`config.mk`:
```
export PLATFORM = ihp-sg13g2
export DESIGN_NAME = board_input_conditioner
export DESIGN_NICKNAME = d
export VERILOG_FILES = /design/src/rtl/board_input_conditioner.sv
export SDC_FILE = /design/constraint.sdc
export NUM_CORES = 1
export LEC_CHECK = 0
export BUFFER_PORTS_ARGS = -buffer_cell sg13g2_buf_4
export CELL_PAD_IN_SITES_DETAIL_PLACEMENT = 1
export CELL_PAD_IN_SITES_GLOBAL_PLACEMENT = 2
export CORE_MARGIN = 30
export CORE_UTILIZATION = 35
export DETAILED_ROUTE_END_ITERATION = 12
export GPL_ROUTABILITY_DRIVEN = 1
export GPL_TIMING_DRIVEN = 0
export PLACE_DENSITY_LB_ADDON = 0.12
export SYNTH_ARGS = -nofsm -noshare
export SYNTH_HDL_FRONTEND = slang
export SYNTH_SLANG_ARGS = --single-unit
export TNS_END_PERCENT = 20
```
`constraint.sdc`:
```
create_clock -name CCLK -period 1.5 [get_ports CCLK]
set_input_delay 0.225 -clock CCLK [delete_from_list [all_inputs] [get_ports CCLK]]
set_output_delay 0.225 -clock CCLK [all_outputs]
set_load 0.05 [all_outputs]
```
`src/rtl/board_input_conditioner.sv`:
```
// Board input front end: two-flop sync and per-channel debounce for buttons, switches and
// the encoder push, plus quadrature decode of the rotary encoder into step/direction/position.
module board_input_conditioner #(
    parameter int unsigned N_BTN   = 4,
    parameter int unsigned N_SW    = 4,
    parameter int unsigned DEB_CYC = 500000,
    parameter int unsigned ROT_DEB = 5000,
    parameter int unsigned CNT_W   = 20,
    parameter int unsigned POS_W   = 8
) (
    input  logic             CCLK,
    input  logic             RSTN,
    input  logic [N_BTN-1:0] BTN_RAW,
    input  logic [N_SW-1:0]  SW_RAW,
    input  logic             ROTA,
    input  logic             ROTB,
    input  logic             ROTCTR,
    output logic [N_BTN-1:0] BTN_LVL,
    output logic [N_BTN-1:0] BTN_PRESS,
    output logic [N_BTN-1:0] BTN_REL,
    output logic [N_SW-1:0]  SW_LVL,
    output logic             ROTCTR_PRESS,
    output logic             ROT_STEP,
    output logic             ROT_DIR,
    output logic [POS_W-1:0] ROT_POS
);

    // Slow group: buttons, switches, encoder push (MSB). Fast group: {ROTB, ROTA}.
    localparam int unsigned N_D = N_BTN + N_SW + 1;
    localparam int unsigned N_R = 2;
    localparam logic [CNT_W-1:0] D_LAST = CNT_W'(DEB_CYC - 1);
    localparam logic [CNT_W-1:0] R_LAST = CNT_W'(ROT_DEB - 1);

    logic [N_D-1:0]   w_d_raw;
    logic [N_D-1:0]   r_d_s1;
    logic [N_D-1:0]   r_d_s2;
    logic [N_D-1:0]   r_d_stb;
    logic [N_D-1:0]   w_d_stb_nxt;
    logic [CNT_W-1:0] r_d_cnt     [N_D];
    logic [CNT_W-1:0] w_d_cnt_nxt [N_D];

    logic [N_R-1:0]   w_r_raw;
    logic [N_R-1:0]   r_r_s1;
    logic [N_R-1:0]   r_r_s2;
    logic [N_R-1:0]   r_r_stb;
    logic [N_R-1:0]   w_r_stb_nxt;
    logic [CNT_W-1:0] r_r_cnt     [N_R];
    logic [CNT_W-1:0] w_r_cnt_nxt [N_R];

    logic [N_BTN-1:0] w_btn_press;
    logic [N_BTN-1:0] w_btn_rel;
    logic             w_ctr_press;
    logic             w_a_rise;
    logic             w_b_new;

    logic [N_BTN-1:0] r_btn_press;
    logic [N_BTN-1:0] r_btn_rel;
    logic             r_ctr_press;
    logic             r_step;
    logic             r_dir;
    logic [POS_W-1:0] r_pos;

    assign w_d_raw = {ROTCTR, SW_RAW, BTN_RAW};
    assign w_r_raw = {ROTB, ROTA};

    // Slow-group debounce: accept a differing sample once it has persisted DEB_CYC edges.
    always_comb begin
        w_d_stb_nxt = r_d_stb;
        for (int unsigned i = 0; i < N_D; i++) begin
            w_d_cnt_nxt[i] = '0;
            if (r_d_s2[i] != r_d_stb[i]) begin
                if (r_d_cnt[i] == D_LAST) begin
                    w_d_stb_nxt[i] = r_d_s2[i];
                end else begin
                    w_d_cnt_nxt[i] = r_d_cnt[i] + CNT_W'(1);
                end
            end
        end
    end

    // Encoder-pin debounce, same rule with the shorter ROT_DEB window.
    always_comb begin
        w_r_stb_nxt = r_r_stb;
        for (int unsigned i = 0; i < N_R; i++) begin
            w_r_cnt_nxt[i] = '0;
            if (r_r_s2[i] != r_r_stb[i]) begin
                if (r_r_cnt[i] == R_LAST) begin
                    w_r_stb_nxt[i] = r_r_s2[i];
                end else begin
                    w_r_cnt_nxt[i] = r_r_cnt[i] + CNT_W'(1);
                end
            end
        end
    end

    assign w_btn_press = w_d_stb_nxt[N_BTN-1:0] & ~r_d_stb[N_BTN-1:0];
    assign w_btn_rel   = ~w_d_stb_nxt[N_BTN-1:0] & r_d_stb[N_BTN-1:0];
    assign w_ctr_press = w_d_stb_nxt[N_D-1] & ~r_d_stb[N_D-1];
    // B is taken from its next accepted value so a same-edge B acceptance is honoured.
    assign w_a_rise    = w_r_stb_nxt[0] & ~r_r_stb[0];
    assign w_b_new     = w_r_stb_nxt[1];

    always_ff @(posedge CCLK or negedge RSTN) begin
        if (!RSTN) begin
            r_d_s1  <= '0;
            r_d_s2  <= '0;
            r_d_stb <= '0;
            r_r_s1  <= '0;
            r_r_s2  <= '0;
            r_r_stb <= '0;
            for (int unsigned i = 0; i < N_D; i++) r_d_cnt[i] <= '0;
            for (int unsigned i = 0; i < N_R; i++) r_r_cnt[i] <= '0;
        end else begin
            r_d_s1  <= w_d_raw;
            r_d_s2  <= r_d_s1;
            r_d_stb <= w_d_stb_nxt;
            r_r_s1  <= w_r_raw;
            r_r_s2  <= r_r_s1;
            r_r_stb <= w_r_stb_nxt;
            for (int unsigned i = 0; i < N_D; i++) r_d_cnt[i] <= w_d_cnt_nxt[i];
            for (int unsigned i = 0; i < N_R; i++) r_r_cnt[i] <= w_r_cnt_nxt[i];
        end
    end

    // Event pulses and encoder position, registered alongside the level change.
    always_ff @(posedge CCLK or negedge RSTN) begin
        if (!RSTN) begin
            r_btn_press <= '0;
            r_btn_rel   <= '0;
            r_ctr_press <= 1'b0;
            r_step      <= 1'b0;
            r_dir       <= 1'b0;
            r_pos       <= '0;
        end else begin
            r_btn_press <= w_btn_press;
            r_btn_rel   <= w_btn_rel;
            r_ctr_press <= w_ctr_press;
            r_step      <= w_a_rise;
            if (w_a_rise) begin
                r_dir <= ~w_b_new;
                r_pos <= w_b_new ? (r_pos - POS_W'(1)) : (r_pos + POS_W'(1));
            end
        end
    end

    assign BTN_LVL      = r_d_stb[N_BTN-1:0];
    assign SW_LVL       = r_d_stb[N_BTN +: N_SW];
    assign BTN_PRESS    = r_btn_press;
    assign BTN_REL      = r_btn_rel;
    assign ROTCTR_PRESS = r_ctr_press;
    assign ROT_STEP     = r_step;
    assign ROT_DIR      = r_dir;
    assign ROT_POS      = r_pos;

endmodule

```
---- After elaboration in Yosys (flattened, before gate mapping) ----
Index checks and enable logic that the tools add are counted.
storage, ports and cells
  register bits after elaboration ......... 272
  bits in latches ......................... 0
  memory bits (writable) .................. 0
  ROM bits ................................ 0
  input bits .............................. 13
  output and inout port bits .............. 27
  memories kept ........................... 0
operators by class
  add/sub/neg operators ................... 13
  $mul .................................... 0
  divide/modulo/power cells ............... 0
  magnitude comparators ................... 0
  equality and inequality tests ........... 22
  shift operators ......................... 0
  multiplexer cells ....................... 37
  bitwise logic cells ..................... 9
  reductions and logical operators ........ 4
operator list
  kind                                                   number
  two-way mux 20 bit                                     22
  adder 20 x 1 -> 20 bit, second input constant          11
  equality test 20 x 19 -> 1 bit, second input constant  9
  equality test 20 x 13 -> 1 bit, second input constant  2
  two-way mux 1 bit                                      14
  inequality test 1 bit                                  11
  adder 8 x 1 -> 8 bit, second input constant            1
  AND 4 bit                                              2
  two-way mux 8 bit                                      1
  inverter 4 bit                                         2
  AND reduction 2 bit                                    4
  subtractor 8 x 1 -> 8 bit, second input constant       1
  inverter 1 bit                                         3
  AND 1 bit                                              2

---- Logic depth before layout (Yosys ltp) ----
Gate-level depths: netlist of the first run.
  depth after elaboration ................. 5
  mapped depth ............................ 9
  mapped depth without buffers ............ 6

---- Worst setup path before layout of the first run ----
Ideal clock, no wire load.
  path type ............................... register -> register
  start point ............................. register r_d_cnt[81] in the netlist's numbering
  end point ............................... register r_d_cnt[98] in the netlist's numbering
  library setup time ...................... 0.124 ns
  arrival ................................. 1.301 ns
  data required time ...................... 1.376 ns
  slack ................................... 0.075 ns
  cell stages (with the launch flop) ...... 9
  path buffers ............................ 2
  cell sequence ........................... dfrbpq_1 and4_1 buf_8 nand4_1 nor4_2 nand3_1 buf_4 or3_1 a21oi_2
RTL lines
  what             line  text
  start, declared  39    logic [CNT_W-1:0] r_d_cnt [N_D];

==> results of run 1 <==
final cells by class:
cell class                      instances  area, um^2  area share
Sequential cell                       272       13300       0.505
Timing Repair Buffer                  133        1380      0.0523
Multi-Input combinational cell        842        8780       0.333
Clock buffer                           49        2030      0.0767
Buffer                                 68         579      0.0219
Inverter                               53         288      0.0109
metal layers:
layer,wire [um],up-vias,share of wire,track usage
Metal1,-,4636,-,-
Metal2,19100,3789,0.54,0.112
Metal3,16500,12,0.46,0.0808
Metal4,46,0,0.0013,0
Metal5,0,-,0,0
per-stage QoR:
step,utilization,cells,total power [W],TNS (ns),setup slack [ns]
final,0.408,1417,0.0168,0,0.0409
after global routing,0.408,1417,0.0172,-0.293,-0.0682
after CTS,0.405,1407,0.0169,-0.00111,-0.00111
after detailed placement,0.370,1338,0.0104,-5.16,-0.221
after global placement,0.363,1276,0.0103,-215.76,-0.905
after floorplan,-,1237,0.0102,0,0.0752
repair_timing:
| action | CTS | global route |
|---|---|---|
| resized for setup | 6 | 31 |
| hold buffers | 11 | 0 |
| setup buffers | 9 | 12 |
| setup endpoints to repair | 31 | 53 |
| hold endpoints to repair | 11 | 0 |
| pin swaps | 9 | 21 |
kinds of logic (layout without fill, tap and decap cells):
family,Yosys count,count (layout),synth area share
DFF,272,272,0.582
xor gates and xnor gates,216,216,0.137
buffers and inverters,123,303,0.0371
and+or+nand+nor,576,576,0.222
muxes,5,5,0.00396
AOI/OAI and AO/OA,45,45,0.0189
cell usage in the layout, fill, tap and decap left out, drive strengths merged:
cell         synthesis  final
nand3b               2      2
nor4                39     39
a21o                 4      4
dfrbpq             272    272
nand2b               8      8
or3                 11     11
buf                 70    239
xor2                85     85
mux2                 5      5
a21oi               17     17
o21ai               24     24
and2                28     28
or4                  2      2
nand2               75     75
and4                13     13
inv                 53     53
nor2               226    226
nand3               62     62
nor3                41     41
dlygate4sd3          0     11
xnor2              131    131
and3                11     11
nor2b               12     12
or2                  8      8
nand4               38     38
power by group through the flow:
stage | registers [W] | logic (W) | clock network (W)
floorplan | 0.0100 | 0.000112 | 0
global placement | 0.0101 | 0.000263 | 0
detailed placement | 0.0100 | 0.000309 | 0
CTS | 0.00997 | 0.000329 | 0.00663
global route | 0.00998 | 0.000363 | 0.00689
finish | 0.00997 | 0.000315 | 0.00650
worst min-delay path by stage:
| stage | slack, ns | end | cells after the start |
|---|---|---|---|
| 3_3_place_gp | 0.18 | r_d_s2[1] | 0 |
| 4_1_cts | 0.19 | r_d_s2[1] | 0 |
| 2_1_floorplan | 0.18 | r_d_s2[0] | 0 |
| 5_1_grt | 0.19 | r_r_s2[1] | 0 |
| 3_5_place_dp | 0.18 | r_d_s2[1] | 0 |
| 6_report | 0.19 | r_d_s2[8] | 0 |
flip-flops by register name (all words and copies together), names as in the netlist:
name	flops
ROT_DIR	1
r_d_s2	9
r_r_s2	2
r_d_s1	9
r_d_stb	9
ROT_STEP	1
ROTCTR_PRESS	1
BTN_REL	4
r_r_s1	2
r_d_cnt	180
r_r_cnt	40
BTN_PRESS	4
ROT_POS	8
r_r_stb	2
==> results.yml, run 1 <==
finish:
  antenna_cells: 0
  design_area_um2: 26400
  fillerInstances: 4219
  area_growth_pct: 15.2
  drive_above_1_share: 0.101
  final_nets: 1426
critical_path:
  r2r_cells: 7
  critPathMaxStageDelay_ns: 0.30
  r2r-start: "r_d_cnt[161]"
  cp.required_ns: 1.68
  r2r_setup_slack_ns: 0.04
  cpLargestDelayFamily: "simple AND/OR/NAND/NOR gates"
  cp-start-kind: "flip-flop"
  worstSetupPathType: "reg -> reg"
  crit_buf_inv: 1
  crit_path_cell_trace: "and4_1 > buf_1 > nand3_1 > nor4_2 > nand4_1 > xor2_1 > nor2_1"
  crit_path_start: "r_d_cnt[161]"
  path_depth: 7
  worst_r2r_endpoint: "r_d_cnt[178]"
  crit_fanout: 5
  end_kind: "flip-flop"
  cpMaxStageDelayCell: "nor4_2"
  crit_arrival_ns: 1.64
  worstSetupEndpoint: "r_d_cnt[178]"
routing:
  drt_wl_total_um: 35600
  detail_route.vias_per_cell: 5.95
  vias: 8437
  antenna_left: 0
  drc: 0
  drt_first_pass_iters: 4
  drt_iter0_markers: 248
  wl_per_cell_um: 25.1
floorplanning:
  start_util: 0.354
  rows: 67
  coreArea_um2: 64700
  taps: 0
  ioPinCount: 40
  die_w_um: 316
  die_height_um: 316
  fp.dieArea_um2: 99800
clocking:
  clock-root-buffer: "buf_8"
  cts_tree: "built"
  h-tree-depth: 3
  clk_pin_slew_ns: 0.03
  clock-sinks: 272
  cts_buffers: 43
  clockBufferDepth: 3
  worstSkewPairLatency_ns: 0.31
worst_hold_path:
  hold_path_startpoint: "r_d_s1[8]"
  hold_path.class: "reg -> reg"
power:
  power_switching_w: 0.00246
  p_per_area_nw_per_um2: 636
  switching_share: 0.146
  pwr-share-seq: 0.594
  power.internal_w: 0.0143
  ir_worst_vdd_v: 0.0194
  pwr-share-clk: 0.387
  power.leakage_nw: 2440
  pwr-share-comb: 0.019
global_routing:
  grt_pass1_wl_um: 58300
  grt_pass1_vias: 9371
  grt_use_total: 0.0474
  grt_overflow_total: 0
  grt_max_degree: 9
  antenna_found_initial: 0
yosys:
  netlist-cell-type-count: 30
  ys.flop_type: "dfrbpq_1"
  synth_warnings: 1
  yosys-top-cells-area: "dfrbpq_1, xnor2_1, nor2_1, xor2_1, nand3_1"
  synth_top_area_frac: 0.582
  yosys.area.top_type: "dfrbpq_1"
  synth_top_cells_by_count: "dfrbpq_1, nor2_1, xnor2_1, xor2_1, nand2_1"
  synth_cells: 1237
  synth.most_common_cell: "dfrbpq_1"
  synth_nets: 1250
  ys_seq_area_frac: 0.582
  ys_ff_latch: 272
  synth.avg_cell_area_um2: 18.5
  syn_area_um2: 22900
place:
  numPortBuffers: 39
  dp_hpwl_um: 25000
  gp_congestion: 0.471
  place_area_um2: 23900
sta:
  drv_fanout: 0
  slew_headroom: 0.887
  drv_slew: 0
  rsz0062_at_grt: "true"
  period_share: 0.973
  fmax_mhz: 685
  finalSetupViolations: 0
  whs_ns: 0.190
  skew_ns: 0.0111
  hold_violations: 0
  min_period_ns: 1.46
  tightest_slew_ns: 0.283
job:
  cap_violations: 0
status:
  status: "finished clean"
No activity file was read; power rests on OpenSTA's default activity.
==> run 2, diff against run 1 <==
Settings changed: BUFFER_PORTS_ARGS -buffer_cell sg13g2_buf_4 to -buffer_cell sg13g2_buf_2.
==> run 2 against run 1 <==
Effect of this change: fmax increased by 1.5%; sequential power about the same; final cell count increased by 0.85%; combinational power decreased by 1%; non-clock buffer count increased by 12; largest cell class unchanged; largest power group unchanged; highest routed layer is now Metal5.
==> results.yml, run 2 (synthesis gave the netlist of run 1 again) <==
status:
  status: "finished clean"
routing:
  detail_route.vias_per_cell: 5.96
  antenna_left: 0
  drt_first_pass_iters: 4
  drc: 0
  route.metal3.wl_um: 16000
  vias: 8519
  wl_per_cell_um: 25.1
  drt_wl_total_um: 35800
  metal2_length_um: 19800
  top_layer_used: "Metal5"
  wl_metal4_um: 84
  drt_iter0_markers: 242
critical_path:
  cpMaxStageDelayCell: "dfrbpq_1"
  crit_fanout: 5
  crit_path_cell_trace: "nand3_1 > buf_4 > nor4_2 > and3_1 > buf_2 > nand4_1 > or2_1 > a21o_1"
  crit_buf_inv: 2
  cpLargestDelayFamily: "simple AND/OR/NAND/NOR gates"
  critPathMaxStageDelay_ns: 0.23
  end_kind: "flip-flop"
  crit_arrival_ns: 1.63
  cp.required_ns: 1.69
  cp-start-kind: "flip-flop"
  worstSetupPathType: "reg -> reg"
floorplanning:
  die_height_um: 316
  die_w_um: 316
  coreArea_um2: 64700
  taps: 0
  rows: 67
  start_util: 0.354
  ioPinCount: 40
  fp.dieArea_um2: 99800
power:
  power_switching_w: 0.00245
  p_per_area_nw_per_um2: 638
  power.internal_w: 0.0143
  pwr-share-clk: 0.387
  switching_share: 0.146
  pwr-share-comb: 0.019
  power.leakage_nw: 2430
  ir_worst_vdd_v: 0.00813
  pwr-share-seq: 0.594
finish:
  drive_above_1_share: 0.102
  largest_reg_flops: 180
  antenna_cells: 0
  final_cell_mix: "dfrbpq_1, nor2_1, buf_1"
  reg_top3: "r_d_cnt x180, r_r_cnt x40"
  layout_commonest_cell: "dfrbpq_1"
  fillerInstances: 4271
  final_nets: 1438
  final_cells: 1429
  largest_register: "r_d_cnt"
  fin_util: 0.407
  area_growth_pct: 14.8
place:
  dp_hpwl_um: 25200
  numPortBuffers: 39
  placedCellCount: 1340
  gp_congestion: 0.471
clocking:
  worstSkewPairLatency_ns: 0.31
  h-tree-depth: 3
  clock-sinks: 272
  cts_tree: "built"
  clockBufferDepth: 3
  cts_buffers: 43
  clk_pin_slew_ns: 0.03
  clock-root-buffer: "buf_8"
sta:
  skew_ns: 0.0104
  rsz0062_at_grt: "true"
  slew_headroom: 0.880
  tightest_slew_ns: 0.300
  finalSetupViolations: 0
  hold_violations: 0
  drv_fanout: 0
  drv_slew: 0
  period_share: 0.958
  whs_ns: 0.191
  min_period_ns: 1.44
  fmax_mhz: 696
global_routing:
  grt_pass1_vias: 9390
  grt_pass1_wl_um: 58300
  grt_max_degree: 9
  grt_use_total: 0.0472
  antenna_found_initial: 0
  grt_overflow_total: 0
job:
  cap_violations: 0
worst_hold_path:
  hold_path.class: "reg -> reg"
==> run 2: cell count changes in the layout (fill, tap and decap cells not counted), sizes merged <==
cell  change
buf      +12
==> run 2: final timing paths <==
| kind | startpoint | end | slack, ns | depth (start not counted) |
|---|---|---|---|---|
| max | r_r_cnt[20] | r_r_cnt[39] | 0.06 | 8 |
| min | r_d_s1[1] | r_d_s2[1] | 0.19 | 0 |
| max reg2reg | r_r_cnt[20] | r_r_cnt[39] | 0.06 | 8 |
| min reg2reg | r_d_s1[1] | r_d_s2[1] | 0.19 | 0 |
| max in group asynchronous | RSTN | r_d_cnt[57] | 0.30 | 6 |
| min in group asynchronous | RSTN | r_d_cnt[139] | 0.47 | 3 |
==> run 2: power groups by stage <==
| stage | registers, W | logic (W) | clock network [W] |
|---|---|---|---|
| 6_report | 0.00997 | 0.000311 | 0.00649 |
| 5_1_grt | 0.00998 | 0.000356 | 0.00691 |
| 4_1_cts | 0.00997 | 0.000322 | 0.00663 |
| 3_5_place_dp | 0.0100 | 0.000302 | 0 |
| 3_3_place_gp | 0.0101 | 0.000255 | 0 |
| 2_1_floorplan | 0.0100 | 0.000112 | 0 |
==> run 2: worst register-to-register path: stages (launching register included) <==
cell and delay (ns):
dfrbpq_1 0.23, nand3_1 0.11, buf_4 0.11, nor4_2 0.17, and3_1 0.16, buf_2 0.09
nand4_1 0.20, or2_1 0.16, a21o_1 0.10
==> run 2: per-layer routing <==
| layer | vias up | global-route usage |
|---|---|---|
| Metal4 | 2 | 0 |
| Metal1 | 4640 | - |
| Metal2 | 3861 | 0.115 |
| Metal5 | - | 0 |
| Metal3 | 16 | 0.0773 |
==> run 2: what timing repair did <==
| item | CTS | global route |
|---|---|---|
| hold buffers | 11 | 0 |
| endpoints found under the setup margin | 30 | 63 |
| hold endpoints to repair | 11 | 0 |
| pin swaps | 11 | 20 |
| setup buffers | 7 | 25 |
| resized for setup | 9 | 29 |
==> run 2: layout make-up <==
cell class | instances | area (um^2) | area share
flip-flops and latches | 272 | 13300 | 0.508
repair buffers | 146 | 1270 | 0.0482
clock buffers | 49 | 2030 | 0.0771
inverters | 53 | 288 | 0.0110
plain buffers | 67 | 559 | 0.0213
multi-input cells | 842 | 8810 | 0.335
==> run 2: per-stage QoR <==
stage,total power (W),cell area (um^2),setup TNS (ns),setup WS [ns]
detailed placement,0.0103,23700,-4.55,-0.141
CTS,0.0169,26000,0,0.000547
finish,0.0168,26300,0,0.0628
floorplan,0.0102,22900,0,0.0752
global route,0.0172,26300,-0.268,-0.0726
global placement,0.0104,23300,-666.32,-2.59
==> run 3, diff against run 2 <==
Settings changed: CORE_UTILIZATION 35 to 39.
==> run 3 against run 2 <==
Effect of this change: first-iteration DRC count is 8.7% higher; sequential power about the same; cell area barely moved; non-clock buffer count shrank 1; critical path depth did not move; global-route usage rose by 0.47 points; clock skew down 0.0030 ns; critical endpoint is now r_d_cnt[136]; largest cell class unchanged.
==> results.yml, run 3 (synthesis gave the netlist of run 1 again) <==
sta:
  min_period_ns: 1.43
  drv_slew: 0
  rsz0062_at_grt: "true"
  fmax_mhz: 698
  drv_fanout: 0
  period_share: 0.955
  slew_headroom: 0.872
  whs_ns: 0.191
  tightest_slew_ns: 0.320
  skew_ns: 0.00742
  hold_violations: 0
  finalSetupViolations: 0
routing:
  drt_first_pass_iters: 4
  drc: 0
  drt_iter0_markers: 263
  drt_wl_total_um: 35500
  vias: 8480
  detail_route.vias_per_cell: 5.94
  antenna_left: 0
  wl_per_cell_um: 24.8
critical_path:
  crit_arrival_ns: 1.61
  end_kind: "flip-flop"
  r2r-start: "r_d_cnt[121]"
  r2r_cells: 8
  crit_fanout: 8
  r2r_setup_slack_ns: 0.07
  cp.required_ns: 1.68
  worst_r2r_endpoint: "r_d_cnt[136]"
  worstSetupPathType: "reg -> reg"
  cp-start-kind: "flip-flop"
worst_hold_path:
  hold_depth: 0
  hold_path.class: "reg -> reg"
  min_to: "r_d_s2[6]"
  hold_path_startpoint: "r_d_s1[6]"
place:
  placedCellCount: 1337
  gp_congestion: 0.482
  place_area_um2: 23700
  numPortBuffers: 39
  dp_hpwl_um: 24700
finish:
  layout_commonest_cell: "dfrbpq_1"
  antenna_cells: 0
  reg_top3: "r_d_cnt x180, r_r_cnt x40"
  largest_register: "r_d_cnt"
  final_cells: 1428
  fin_util: 0.449
  drive_above_1_share: 0.101
  largest_reg_flops: 180
  final_nets: 1437
  final_cell_mix: "dfrbpq_1, nor2_1, buf_1"
  design_area_um2: 26300
  area_growth_pct: 14.8
floorplanning:
  rows: 64
  start_util: 0.392
  taps: 0
  die_height_um: 302
  fp.dieArea_um2: 91400
  die_w_um: 302
  ioPinCount: 40
  coreArea_um2: 58500
global_routing:
  grt_use_total: 0.0519
  grt_max_degree: 9
  grt_pass1_wl_um: 58600
  antenna_found_initial: 0
  grt_pass1_vias: 9341
  grt_overflow_total: 0
power:
  ir_worst_vdd_v: 0.0103
  power_w: 0.0168
  p_per_area_nw_per_um2: 637
  power.leakage_nw: 2050
clocking:
  clk_pin_slew_ns: 0.03
  cts_buffers: 43
  cts_tree: "built"
  clockBufferDepth: 3
  h-tree-depth: 3
  worstSkewPairLatency_ns: 0.30
  clock-sinks: 272
  clock-root-buffer: "buf_8"
status:
  status: "finished clean"
job:
  cap_violations: 0
run 3: cell types whose count changed in the layout (fill, tap and decap cells not counted):
cell      change
a21oi_1       -1
a21oi_2       +1
nor4_1        -2
dfrbpq_2      -3
and4_1        -1
buf_1         +2
and4_2        +1
buf_2         -3
nor4_2        +2
dfrbpq_1      +3
run 3: worst max path at each step:
stage	from	to	slack, ns	depth (start not counted)
floorplan	r_d_cnt[81]	r_d_cnt[98]	0.08	8
global placement	RSTN	r_d_s2[4]	-2.54	1
detailed placement	RSTN	r_d_cnt[29]	-0.16	6
CTS	r_d_cnt[40]	r_d_cnt[58]	-0.02	7
global route	r_d_cnt[121]	r_d_cnt[136]	-0.05	8
finish	r_d_cnt[121]	r_d_cnt[136]	0.07	8
run 3: stage by stage:
step	setup slack, ns	TNS [ns]
after detailed placement	-0.157	-4.81
after CTS	-0.0175	-0.0175
after floorplan	0.0752	0
after global placement	-2.54	-652.65
final	0.0680	0
after global routing	-0.0465	-0.328
run 3: layer usage:
layer | up-vias | global-route usage | wire, um
Metal5 | - | 0 | 0
Metal4 | 0 | 0 | 31
Metal3 | 8 | 0.0858 | 15700
Metal2 | 3825 | 0.126 | 19800
Metal1 | 4647 | - | -
run 3: final cells by class:
| type | instances | area, um^2 |
|---|---|---|
| timing repair buffer | 147 | 1270 |
| buffer | 65 | 539 |
| fill | 3769 | 32200 |
| multi-input combinational | 842 | 8840 |
| inverter | 53 | 288 |
| sequential | 272 | 13300 |
| clock buffer | 49 | 2030 |
run 3: what timing repair did:
| item | in CTS | in global routing |
|---|---|---|
| setup buffers | 9 | 28 |
| endpoints found under the hold margin | 11 | 0 |
| setup endpoints to repair | 32 | 67 |
| gates resized for setup | 7 | 29 |
| pin swaps | 7 | 20 |
| cloned | 0 | 0 |
| hold buffers | 11 | 0 |
run 3: critical path, stage by stage, from the launching register on:
cell      delay (ns)
dfrbpq_2        0.19
and4_2          0.19
nand4_1         0.18
nor3_2          0.17
nand4_1         0.16
buf_2           0.12
buf_8           0.08
or3_1           0.14
a21oi_2         0.07
run 3: where the power goes:
part / internal, W / total [W] / switching [W]
logic: 0.000105 / 0.000309 / 0.000204
registers: 0.00992 / 0.00997 / 0.0000549
clock network: 0.00430 / 0.00648 / 0.00218
total: 0.0143 / 0.0168 / 0.00244
